--- config.mk ---
export PLATFORM = asap7
export DESIGN_NAME = lpc_periph_capture
export DESIGN_NICKNAME = d
export VERILOG_FILES = /design/src/rtl/lpc_periph_capture.sv
export SDC_FILE = /design/constraint.sdc
export NUM_CORES = 1
export LEC_CHECK = 0
export BUFFER_PORTS_ARGS = -buffer_cell BUFx2_ASAP7_75t_R
export CAP_MARGIN = 5
export CELL_PAD_IN_SITES_DETAIL_PLACEMENT = 1
export CELL_PAD_IN_SITES_GLOBAL_PLACEMENT = 1
export CORE_ASPECT_RATIO = 1.4
export CORE_MARGIN = 1.2
export CORE_UTILIZATION = 53
export CORNER = TC
export CTS_BUF_LIST = BUFx2_ASAP7_75t_R BUFx4_ASAP7_75t_R BUFx8_ASAP7_75t_R
export DETAILED_ROUTE_END_ITERATION = 8
export PLACE_DENSITY_LB_ADDON = 0.1
export REMOVE_ABC_BUFFERS = 1
export SLEW_MARGIN = 20
export SYNTH_ARGS = -nofsm -noshare
export SYNTH_HDL_FRONTEND = slang
export SYNTH_SLANG_ARGS = --single-unit
export TNS_END_PERCENT = 30
--- constraint.sdc ---
# times in ps, capacitances in fF
create_clock -name clk_i -period 870 [get_ports clk_i]
set_input_delay 174 -clock clk_i [delete_from_list [all_inputs] [get_ports clk_i]]
set_output_delay 174 -clock clk_i [all_outputs]
set_load 2 [all_outputs]
--- src/rtl/lpc_periph_capture.sv ---
// LPC I/O and TPM-start peripheral with long-wait SYNC and a capture FIFO.
// Define LPC_CAPTURE_TIMESTAMP_EN to append a 16-bit push timestamp to each record.
module lpc_periph_capture #(
    parameter logic [15:0] BASE_ADDR  = 16'h0000,
    parameter logic [15:0] ADDR_MASK  = 16'hFFF0,
    parameter int          ACCEPT_TPM = 1,
    parameter int          MAX_WAIT   = 8,
    parameter int          DEPTH      = 4,
`ifdef LPC_CAPTURE_TIMESTAMP_EN
    localparam int         REC_W      = 42,
`else
    localparam int         REC_W      = 26,
`endif
    localparam int         AW         = $clog2(DEPTH)
) (
    input  logic             clk_i,
    input  logic             rst_i,
    input  logic             lframe_n_i,
    input  logic [3:0]       lad_i,
    output logic [3:0]       lad_o,
    output logic             lad_oe_o,
    output logic             rd_req_o,
    output logic [15:0]      rd_addr_o,
    input  logic [7:0]       rd_data_i,
    input  logic             rd_ack_i,
    output logic             rec_valid_o,
    input  logic             rec_ready_i,
    output logic [REC_W-1:0] rec_data_o,
    output logic [AW:0]      rec_level_o,
    output logic [4:0]       state_o
);

    typedef enum logic [4:0] {
        IDLE = 5'd0, CYCTYPE, ADDR0, ADDR1, ADDR2, ADDR3, WDATA0, WDATA1,
        TAR0, TAR1, SYNC, RDATA0, RDATA1, FTAR0, FTAR1, SKIP
    } state_t;

    localparam logic [7:0] MW       = 8'(MAX_WAIT);
    localparam logic [AW:0] FULL_LV = (AW + 1)'(DEPTH);

    state_t           r_state, w_next;
    logic             r_dir, r_tpm, r_ack;
    logic [15:0]      r_addr;
    logic [7:0]       r_data, r_wait;
    logic [REC_W-1:0] r_mem [DEPTH];
    logic [AW-1:0]    r_wptr, r_rptr;
    logic [AW:0]      r_level;

    logic             w_tpm_start, w_start, w_hit, w_full;
    logic             w_ready, w_timeout, w_push, w_pop, w_take;
    logic [15:0]      w_addr;
    logic [REC_W-1:0] w_rec;

    assign w_tpm_start = (ACCEPT_TPM != 0) && (lad_i == 4'h5);
    assign w_start     = (lad_i == 4'h0) || w_tpm_start;
    assign w_addr      = {r_addr[11:0], lad_i};
    assign w_hit       = ((w_addr ^ BASE_ADDR) & ADDR_MASK) == 16'h0;
    assign w_full      = (r_level == FULL_LV);
    assign w_ready     = (r_dir || r_ack) && !w_full;
    assign w_timeout   = (r_wait == MW);
    assign w_push      = (r_state == SYNC) && lframe_n_i && w_ready;
    assign w_pop       = rec_valid_o && rec_ready_i;
    assign w_take      = rd_ack_i && !r_ack && !r_dir &&
                         (r_state == TAR0 || r_state == TAR1 ||
                          r_state == SYNC);

`ifdef LPC_CAPTURE_TIMESTAMP_EN
    logic [15:0] r_ts;

    always_ff @(posedge clk_i) begin
        if (rst_i) r_ts <= 16'h0;
        else       r_ts <= r_ts + 16'h1;
    end

    assign w_rec = {r_ts, r_dir, r_tpm, r_addr, r_data};
`else
    assign w_rec = {r_dir, r_tpm, r_addr, r_data};
`endif

    always_ff @(posedge clk_i) begin
        if (rst_i) r_state <= IDLE;
        else       r_state <= w_next;
    end

    always_comb begin
        w_next   = r_state;
        lad_oe_o = 1'b0;
        lad_o    = 4'hF;
        // LFRAME# low overrides whatever cycle is in flight
        if (!lframe_n_i) begin
            w_next = w_start ? CYCTYPE : IDLE;
        end else begin
            unique case (r_state)
                CYCTYPE: w_next = (lad_i[3:2] != 2'b00) ? SKIP : ADDR0;
                ADDR0:   w_next = ADDR1;
                ADDR1:   w_next = ADDR2;
                ADDR2:   w_next = ADDR3;
                ADDR3:   w_next = !w_hit ? SKIP : (r_dir ? WDATA0 : TAR0);
                WDATA0:  w_next = WDATA1;
                WDATA1:  w_next = TAR0;
                TAR0:    w_next = TAR1;
                TAR1:    w_next = SYNC;
                SYNC:    if (w_ready || w_timeout)
                             w_next = r_dir ? FTAR0 : RDATA0;
                RDATA0:  w_next = RDATA1;
                RDATA1:  w_next = FTAR0;
                FTAR0:   w_next = FTAR1;
                FTAR1:   w_next = IDLE;
                default: w_next = r_state;
            endcase
        end
        unique case (r_state)
            SYNC: begin
                lad_oe_o = 1'b1;
                lad_o    = w_ready ? 4'h0 : (w_timeout ? 4'hA : 4'h6);
            end
            RDATA0: begin
                lad_oe_o = 1'b1;
                lad_o    = r_data[3:0];
            end
            RDATA1: begin
                lad_oe_o = 1'b1;
                lad_o    = r_data[7:4];
            end
            FTAR0:   lad_oe_o = 1'b1;
            default: lad_oe_o = 1'b0;
        endcase
    end

    always_ff @(posedge clk_i) begin
        if (rst_i) begin
            r_dir  <= 1'b0;
            r_tpm  <= 1'b0;
            r_ack  <= 1'b0;
            r_addr <= 16'h0;
            r_data <= 8'h0;
            r_wait <= 8'h0;
        end else if (!lframe_n_i) begin
            r_tpm  <= w_tpm_start;
            r_ack  <= 1'b0;
            r_wait <= 8'h0;
        end else begin
            if (w_take) begin
                r_ack  <= 1'b1;
                r_data <= rd_data_i;
            end
            unique case (r_state)
                CYCTYPE: r_dir <= lad_i[1];
                ADDR0, ADDR1, ADDR2, ADDR3: r_addr <= w_addr;
                WDATA0:  r_data[3:0] <= lad_i;
                WDATA1:  r_data[7:4] <= lad_i;
                SYNC: begin
                    if (!w_ready) begin
                        if (w_timeout) r_data <= 8'hFF;
                        else           r_wait <= r_wait + 8'h1;
                    end
                end
                default: ;
            endcase
        end
    end

    always_ff @(posedge clk_i) begin
        if (w_push) r_mem[r_wptr] <= w_rec;
    end

    always_ff @(posedge clk_i) begin
        if (rst_i) begin
            r_wptr  <= '0;
            r_rptr  <= '0;
            r_level <= '0;
        end else begin
            if (w_push) r_wptr <= r_wptr + 1'b1;
            if (w_pop)  r_rptr <= r_rptr + 1'b1;
            unique case ({w_push, w_pop})
                2'b10:   r_level <= r_level + 1'b1;
                2'b01:   r_level <= r_level - 1'b1;
                default: ;
            endcase
        end
    end

    assign rd_req_o    = (r_state == TAR0) && !r_dir;
    assign rd_addr_o   = r_addr;
    assign rec_valid_o = (r_level != '0);
    assign rec_level_o = r_level;
    assign rec_data_o  = r_mem[r_rptr];
    assign state_o     = r_state;

endmodule
# ---- Yosys cells after proc, flatten, opt, wreduce, memory -nomap -nowiden
# Memories as Yosys holds them, arrays and structs flattened. A register that Yosys moved wholly into a read port is not among the register bits.
# Cells that the tools add are included.
dict set report classes {
  n_reduce_logical 28
  bitwise 3
  n_addsub 5
  muxes 22
  n_eq_ne 21
}
# operator count
set ops {}
lappend ops {{one-hot mux 5 bit (14 select lines)} 1}
lappend ops {{equality test 5 x 4 -> 1 bit, second input constant} 7}
lappend ops {{2-to-1 mux 8 bit} 3}
lappend ops {{equality test 5 x 3 -> 1 bit, second input constant} 4}
lappend ops {{2-to-1 mux 4 bit} 5}
lappend ops {{logical NOT 16 bit} 1}
lappend ops {{one-hot mux 4 bit (2 select lines)} 2}
lappend ops {{inequality test 15 x 1 -> 1 bit, second input constant} 1}
lappend ops {{one-hot mux 4 bit (3 select lines)} 1}
lappend ops {{equality test 5 x 2 -> 1 bit, second input constant} 2}
lappend ops {{2-to-1 mux 5 bit} 2}
lappend ops {{adder 8 x 1 -> 8 bit, second input constant} 1}
lappend ops {{equality test 8 x 4 -> 1 bit, second input constant} 1}
lappend ops {{logical AND 1 bit} 8}
lappend ops {{OR reduction 4 bit} 2}
lappend ops {{one-hot mux 3 bit (2 select lines)} 1}
lappend ops {{AND reduction 2 bit} 3}
lappend ops {{equality test 5 x 1 -> 1 bit, second input constant} 1}
lappend ops {{logical OR 1 bit} 5}
lappend ops {{adder 2 x 1 -> 2 bit, second input constant} 2}
lappend ops {{equality test 4 x 3 -> 1 bit, second input constant} 1}
lappend ops {{logical NOT 4 bit} 1}
lappend ops {{2-to-1 mux 1 bit} 4}
lappend ops {{2-to-1 mux 2 bit} 2}
lappend ops {{other kinds (13)} 18}
dict set report word_totals {
  ramBits 104
  reg_bits 47
  mem_count 1
  output_inout_bits 57
  wordCells 90
}
# memory depth word_bits read_ports rd_clocked_by_memory_dff wr line
set memory_table {}
lappend memory_table {r_mem 4 26 1 1 1 45} ;# logic [REC_W-1:0] r_mem [DEPTH];

# ---- Depth between registers and ports, before layout
# Gate-level depths: netlist (run 1).
dict set report logic_depth {
  depth_word 8
  depth_mapped 9
}

# ---- Least setup slack after synthesis (run 1)
# No wires, ideal clock.
dict set report synth_path {
  path_kind {in2reg}
  startpoint {input port lframe_n_i}
  endpoint {memory r_mem[2][19]}
  setup_slack_ps 452.7
  setup_ps 19.2
  path_stages 8
  n_path_buf 3
  arrival_time_ps 398.1
  cell_sequence {BUFx3 INVx2 OR5x1 BUFx3 OR4x2 BUFx6f NAND2x1 OA21x2}
}
dict set report synth_via {
  elab_chain_cells 4
}
# item line
set synth_lines {}
lappend synth_lines {{from (decl)} 18} ;# input logic lframe_n_i,
lappend synth_lines {{logical AND 1 bit (2 in a row)} 61} ;# assign w_push = (r_state == SYNC) && lframe_n_i && w_ready;
lappend synth_lines {{2-to-1 mux 1 bit} 164} ;# if (w_push) r_mem[r_wptr] <= w_rec;
lappend synth_lines {{2-to-1 mux 1 bit (not written as such)} 164}
lappend synth_lines {{to (decl)} 45}
# Every way passes these cells.

==> results.yml, run 1 <==
worst_setup_path:
  worstSetupStartpointType: "register"
  critPathMaxStageDelay_ps: 147
  r2r_end: "r_mem[1][25]$_DFFE_PP_"
  crit_family: "buffers and inverters"
  critPathKind: "reg -> out"
  crit_slowest_cell: "DFFHQNx1"
  critical_path_buf_inv_count: 2
  worstSetupEndpointType: "output pin"
  ff2ff_setup_slack_ps: 359
  path_max_fanout: 27
  arrival_ps: 504
  critPathRequiredTime_ps: 696
  reg2reg_depth: 5
  r2r-start: "state_o[0]$_SDFFE_PP0P_"
  worstPathCellList: "INVx1 > OA211x2 > AO21x1 > BUFx2"
global_route:
  grt_usage_pct: 9.74
  grt_use_m2_pct: 19.4
  overflow: 0
  grt_pass1_vias: 7479
  grt_use_m4_pct: 2.56
  grt_start_max_net_pins: 68
  grt_pass1_wl_um: 3650
  grt_util_m3_pct: 22.6
  busiest_layer: "M3"
floorplan:
  core_sq_um: 204
  die_h_um: 19.5
  num_rows: 62
  initial_core_util_pct: 54.5
  die-area_sq_um: 286
  die_w_um: 14.6
  ioPinCount: 74
final_layout:
  area_growth_pct: 6.57
  fin_area_sq_um: 119
  fin_util_pct: 58.1
  regArea_sq_um: 44.4
  instances_no_fill: 1041
  final_common_cell: "DFFHQNx1"
  n_fill_cell: 1521
  drive_gt1_share_pct: 34.1
  final_nets: 921
  multi_input_area_sq_um: 56.1
  diodes: 0
  final_cell_mix: "151 x DFFHQNx1, 119 x NAND2x1, 98 x INVx1, 76 x OA21x2, 74 x BUFx2"
placed_design:
  gp_congestion: 0.531
  post_dp_cell_area_sq_um: 114
  dpl.hpwl_um: 1590
  dp_cells: 1007
  port_buffers: 72
timing:
  report.final.slew_viol_count: 0
  tightest_slew_ps: 237
  final.setup.tns_ps: 0
  period_needed_ps: 678
  finalHoldViolCount: 0
  relSlewSlack_pct: 26.0
  clock_skew_ps: 4.86
  setup_viol: 0
  grt_setup_unrepaired: "no"
  fmax_mhz: 1480
  period_share_pct: 77.9
synthesis:
  ys_seq_elements: 152
  syn_avg_cell_area_sq_um: 0.126
  synthCells: 880
  synth_flop_cell: "DFFHQNx1"
  async_reset_ff_share_pct: 0
  yosysUniqueCellTypes: 36
  ys_warn_count: 1
  syn-cell-area_sq_um: 111
  ys_seq_area_share_pct: 39.8
cts:
  clock_sinks: 152
  clockBufferDepth: 2
  cts_tree: "built"
  cts-buffers-inserted: 17
  cts-root-buf: "BUFx4"
  cts-htree-levels: 4
  clk_pin_slew_ps: 19
  cts_hold_buf: 0
  cts_resized: 0
  cts_setup_buffers: 0
  insertion_delay_ps: 79
pwr:
  seqPwrFrac_pct: 49.1
  swShare_pct: 29.4
  leakagePower_nw: 110
  p_comb_share_pct: 17.4
  power_density_nw_per_um2: 3960
  ir_drop_v: 0.00134
  power.share.clock_pct: 33.5
  p_sw_mw: 0.138
  p_int_mw: 0.332
route:
  drtPass1Iterations: 3
  drt_iter0_markers: 128
  vias: 7621
  drt_wl_total_um: 2280
  post_drt_wl_per_cell_um: 2.19
  ant_nets: 0
  via_per_inst: 7.32
  drc: 0
min_path:
  hold_start: "r_wait[6]$_SDFFE_PP0P_"
  whs_path_depth: 1
  hold_path.class: "reg -> reg"
  min_to: "r_wait[6]$_SDFFE_PP0P_"
outcome:
  status: "completed"
run:
  maxCapViolCount: 0
-- layout make-up --
cell class | instances | area share [%]
Clock buffer | 19 | 2.57
Clock inverter | 13 | 1.02
Inverter | 101 | 3.80
Tie cell | 1 | 0.0369
Sequential cell | 152 | 37.4
Tap cell | 124 | 3.05
Timing Repair Buffer | 76 | 4.82
Multi-Input combinational cell | 555 | 47.3
-- sequential cells by signal, indices dropped and copies added (netlist names), named ones only --
register	cells
rec_level_o	3
r_ack	1
r_mem	104
r_data	8
rd_addr_o	16
r_rptr	2
r_dir	1
state_o	4
r_wait	8
r_tpm	1
r_wptr	2
-- layer usage --
layer	vias to the layer above	routed length (um)
M7	-	0
M5	0	45
M1	2996	-
M6	0	0
M4	51	138
M3	320	1260
M2	4254	832
-- cells by family after synthesis --
logic type | after synthesis | synth area share [%]
simple gates | 277 | 23.0
buf+inv | 172 | 9.71
compound gates | 271 | 26.4
other cells | 1 | 0.0393
xor+xnor | 7 | 1.01
flops | 152 | 39.8
-- power groups by stage --
stage	sequential, mW	combinational (mW)	clock, mW
4_1_cts	0.231	0.0818	0.159
6_report	0.231	0.0816	0.158
5_1_grt	0.231	0.0857	0.165
2_1_floorplan	0.235	0.0620	0
3_3_place_gp	0.237	0.0802	0
3_5_place_dp	0.238	0.0816	0
-- worst max-delay path by stage --
| stage | start | endpoint | depth (start not counted) |
|---|---|---|---|
| finish | register | rec_data_o[24] | 4 |
| global route | register | rec_data_o[4] | 4 |
| CTS | register | rec_data_o[6] | 4 |
| detailed placement | register | rec_data_o[24] | 4 |
| global placement | register | rec_data_o[6] | 4 |
| floorplan | register | rec_data_o[0] | 2 |
-- metrics by stage --
stage | setup slack (ps) | hold slack [ps] | power (mW)
2_1_floorplan | 211 | 58.9 | 0.297
5_1_grt | 171 | 66.8 | 0.482
3_3_place_gp | 293 | 62.9 | 0.318
6_report | 192 | 64.9 | 0.470
3_5_place_dp | 280 | 64.1 | 0.319
4_1_cts | 194 | 64.3 | 0.472
-- cells in the mapped netlist, drive strengths merged (12+ instances only) --
master | count | area, sq um
AND2 | 51 | 4.58
AND3 | 16 | 1.40
AO21 | 69 | 6.04
AOI21 | 48 | 5.60
BUF | 71 | 6.30
DFFHQN | 152 | 44.3
INV | 101 | 4.51
NAND2 | 119 | 10.4
NOR2 | 36 | 3.27
OA21 | 76 | 7.76
OA211 | 58 | 6.77
OR3 | 13 | 1.14
OR5 | 12 | 1.40
No activity file was read; power rests on OpenSTA's default activity.
==> run 2: changes to the inputs <==
Settings changed: CORE_UTILIZATION 53 to 44.
Clock period 870 ps to 570 ps, I/O delays scaled along.
==> run 2 against run 1 <==
Register-to-register slack worse by 220 ps. Hold slack worse by 1.6 ps. First-iteration DRC count is 12% lower. Largest cell class unchanged. Largest power group unchanged. Highest routed layer unchanged.
==> results.yml, run 2 (same netlist as run 1, synthesis figures left out) <==
placed_design:
  post_dp_cell_area_sq_um: 116
  dpl.hpwl_um: 1670
  gp_congestion: 0.532
  dp_slack_ps: 105
  port_buffers: 72
  dp_cells: 1032
pwr:
  power_density_nw_per_um2: 5890
  total_power_mw: 0.705
  ir_drop_v: 0.00159
  leakagePower_nw: 111
worst_setup_path:
  path_max_fanout: 27
  critPathKind: "reg -> out"
  r2r-start: "state_o[0]$_SDFFE_PP0P_"
  worstSetupEndpointType: "output pin"
  crit_slowest_cell: "INVx1"
  critPathRequiredTime_ps: 456
  critPathMaxStageDelay_ps: 88
  worstSetupStartpointType: "register"
  arrival_ps: 402
  ff2ff_setup_slack_ps: 135
  worstPathCellList: "BUFx3 > INVx1 > OA211x2 > AO21x1 > BUFx2"
final_layout:
  area_growth_pct: 7.40
  fin_area_sq_um: 120
  largest_register_ffs: 104
  instances_no_fill: 1063
  final_common_cell: "DFFHQNx1"
  final_nets: 930
  final_cell_mix: "151 x DFFHQNx1, 119 x NAND2x1, 98 x INVx1, 76 x OA21x2, 72 x BUFx2"
  drive_gt1_share_pct: 34.7
  regMostFlops: "r_mem"
  diodes: 0
  fin_util_pct: 47.9
timing:
  period_share_pct: 90.5
  grt_setup_unrepaired: "no"
  layout_setup_ws_ps: 54.3
  fmax_mhz: 1940
  finalHoldViolCount: 0
  final.setup.tns_ps: 0
  period_needed_ps: 516
  tightest_slew_ps: 181
  relSlewSlack_pct: 43.3
  report.final.slew_viol_count: 0
  clock_skew_ps: 6.44
  setup_viol: 0
  fin_worst_hold_slack_ps: 63.3
route:
  m4_wirelength_um: 123
  drc: 0
  drtPass1Iterations: 3
  drt_wl_total_um: 2310
  wl_m3_um: 1270
  post_drt_wl_per_cell_um: 2.17
  via_per_inst: 7.01
  m2_length_um: 879
  vias: 7452
  drt_iter0_markers: 113
  ant_nets: 0
floorplan:
  num_rows: 69
  die_w_um: 15.8
  ioPinCount: 74
  core_sq_um: 249
  die_h_um: 21.2
  die-area_sq_um: 336
  initial_core_util_pct: 44.6
global_route:
  grt_usage_pct: 8.63
  grt_pass1_vias: 7441
  grt_start_max_net_pins: 44
  overflow: 0
  grt_pass1_wl_um: 3730
cts:
  insertion_delay_ps: 81
  cts-buffers-inserted: 17
  cts-root-buf: "BUFx4"
  cts-htree-levels: 4
  clock_sinks: 152
  clockBufferDepth: 2
  cts_resized: 0
  cts_tree: "built"
  cts_setup_buffers: 0
  clk_pin_slew_ps: 18
  cts_hold_buf: 0
run:
  maxCapViolCount: 0
min_path:
  hold_start: "r_wait[6]$_SDFFE_PP0P_"
  hold_path.class: "reg -> reg"
outcome:
  status: "completed"
[run 2: path summary, 6_finish.rpt]
path,depth (start not counted),end
worst min-delay path,1,r_wait[6]$_SDFFE_PP0P_
worst max register to register,6,r_mem[0][24]$_DFFE_PP_
worst min register to register,1,r_wait[6]$_SDFFE_PP0P_
worst max-delay path,5,rec_data_o[6]
[run 2: final cells by class]
cell class / count / area (sq um)
flip-flops and latches: 152 / 44.4
multi-input cells: 555 / 56.1
repair buffers: 85 / 6.56
inverters: 101 / 4.51
fillers: 1655 / 130
clock buffers: 17 / 2.90
well taps: 138 / 4.02
tie cells: 1 / 0.0437
clock inverters: 14 / 1.02
[run 2: worst max-delay path: cells and delay by family, from the launching register on]
family                 cells  cell delay (ps)
DFF                        1               51
buffers and inverters      3              157
AOI/OAI and AO/OA          2              106
[run 2: report_power, final]
part,switching [mW],internal (mW)
combinational,0.0679,0.0651
sequential,0.0161,0.329
clock,0.120,0.107
[run 2: routing by layer]
metal / global-route usage, % / vias up / share of wire (%)
M7: 0 / - / 0
M3: 19.5 / 242 / 55
M2: 17.7 / 4157 / 38
M1: - / 3013 / -
M6: 0 / 0 / 0
M5: 1.87 / 0 / 1.5
M4: 2.40 / 40 / 5.3
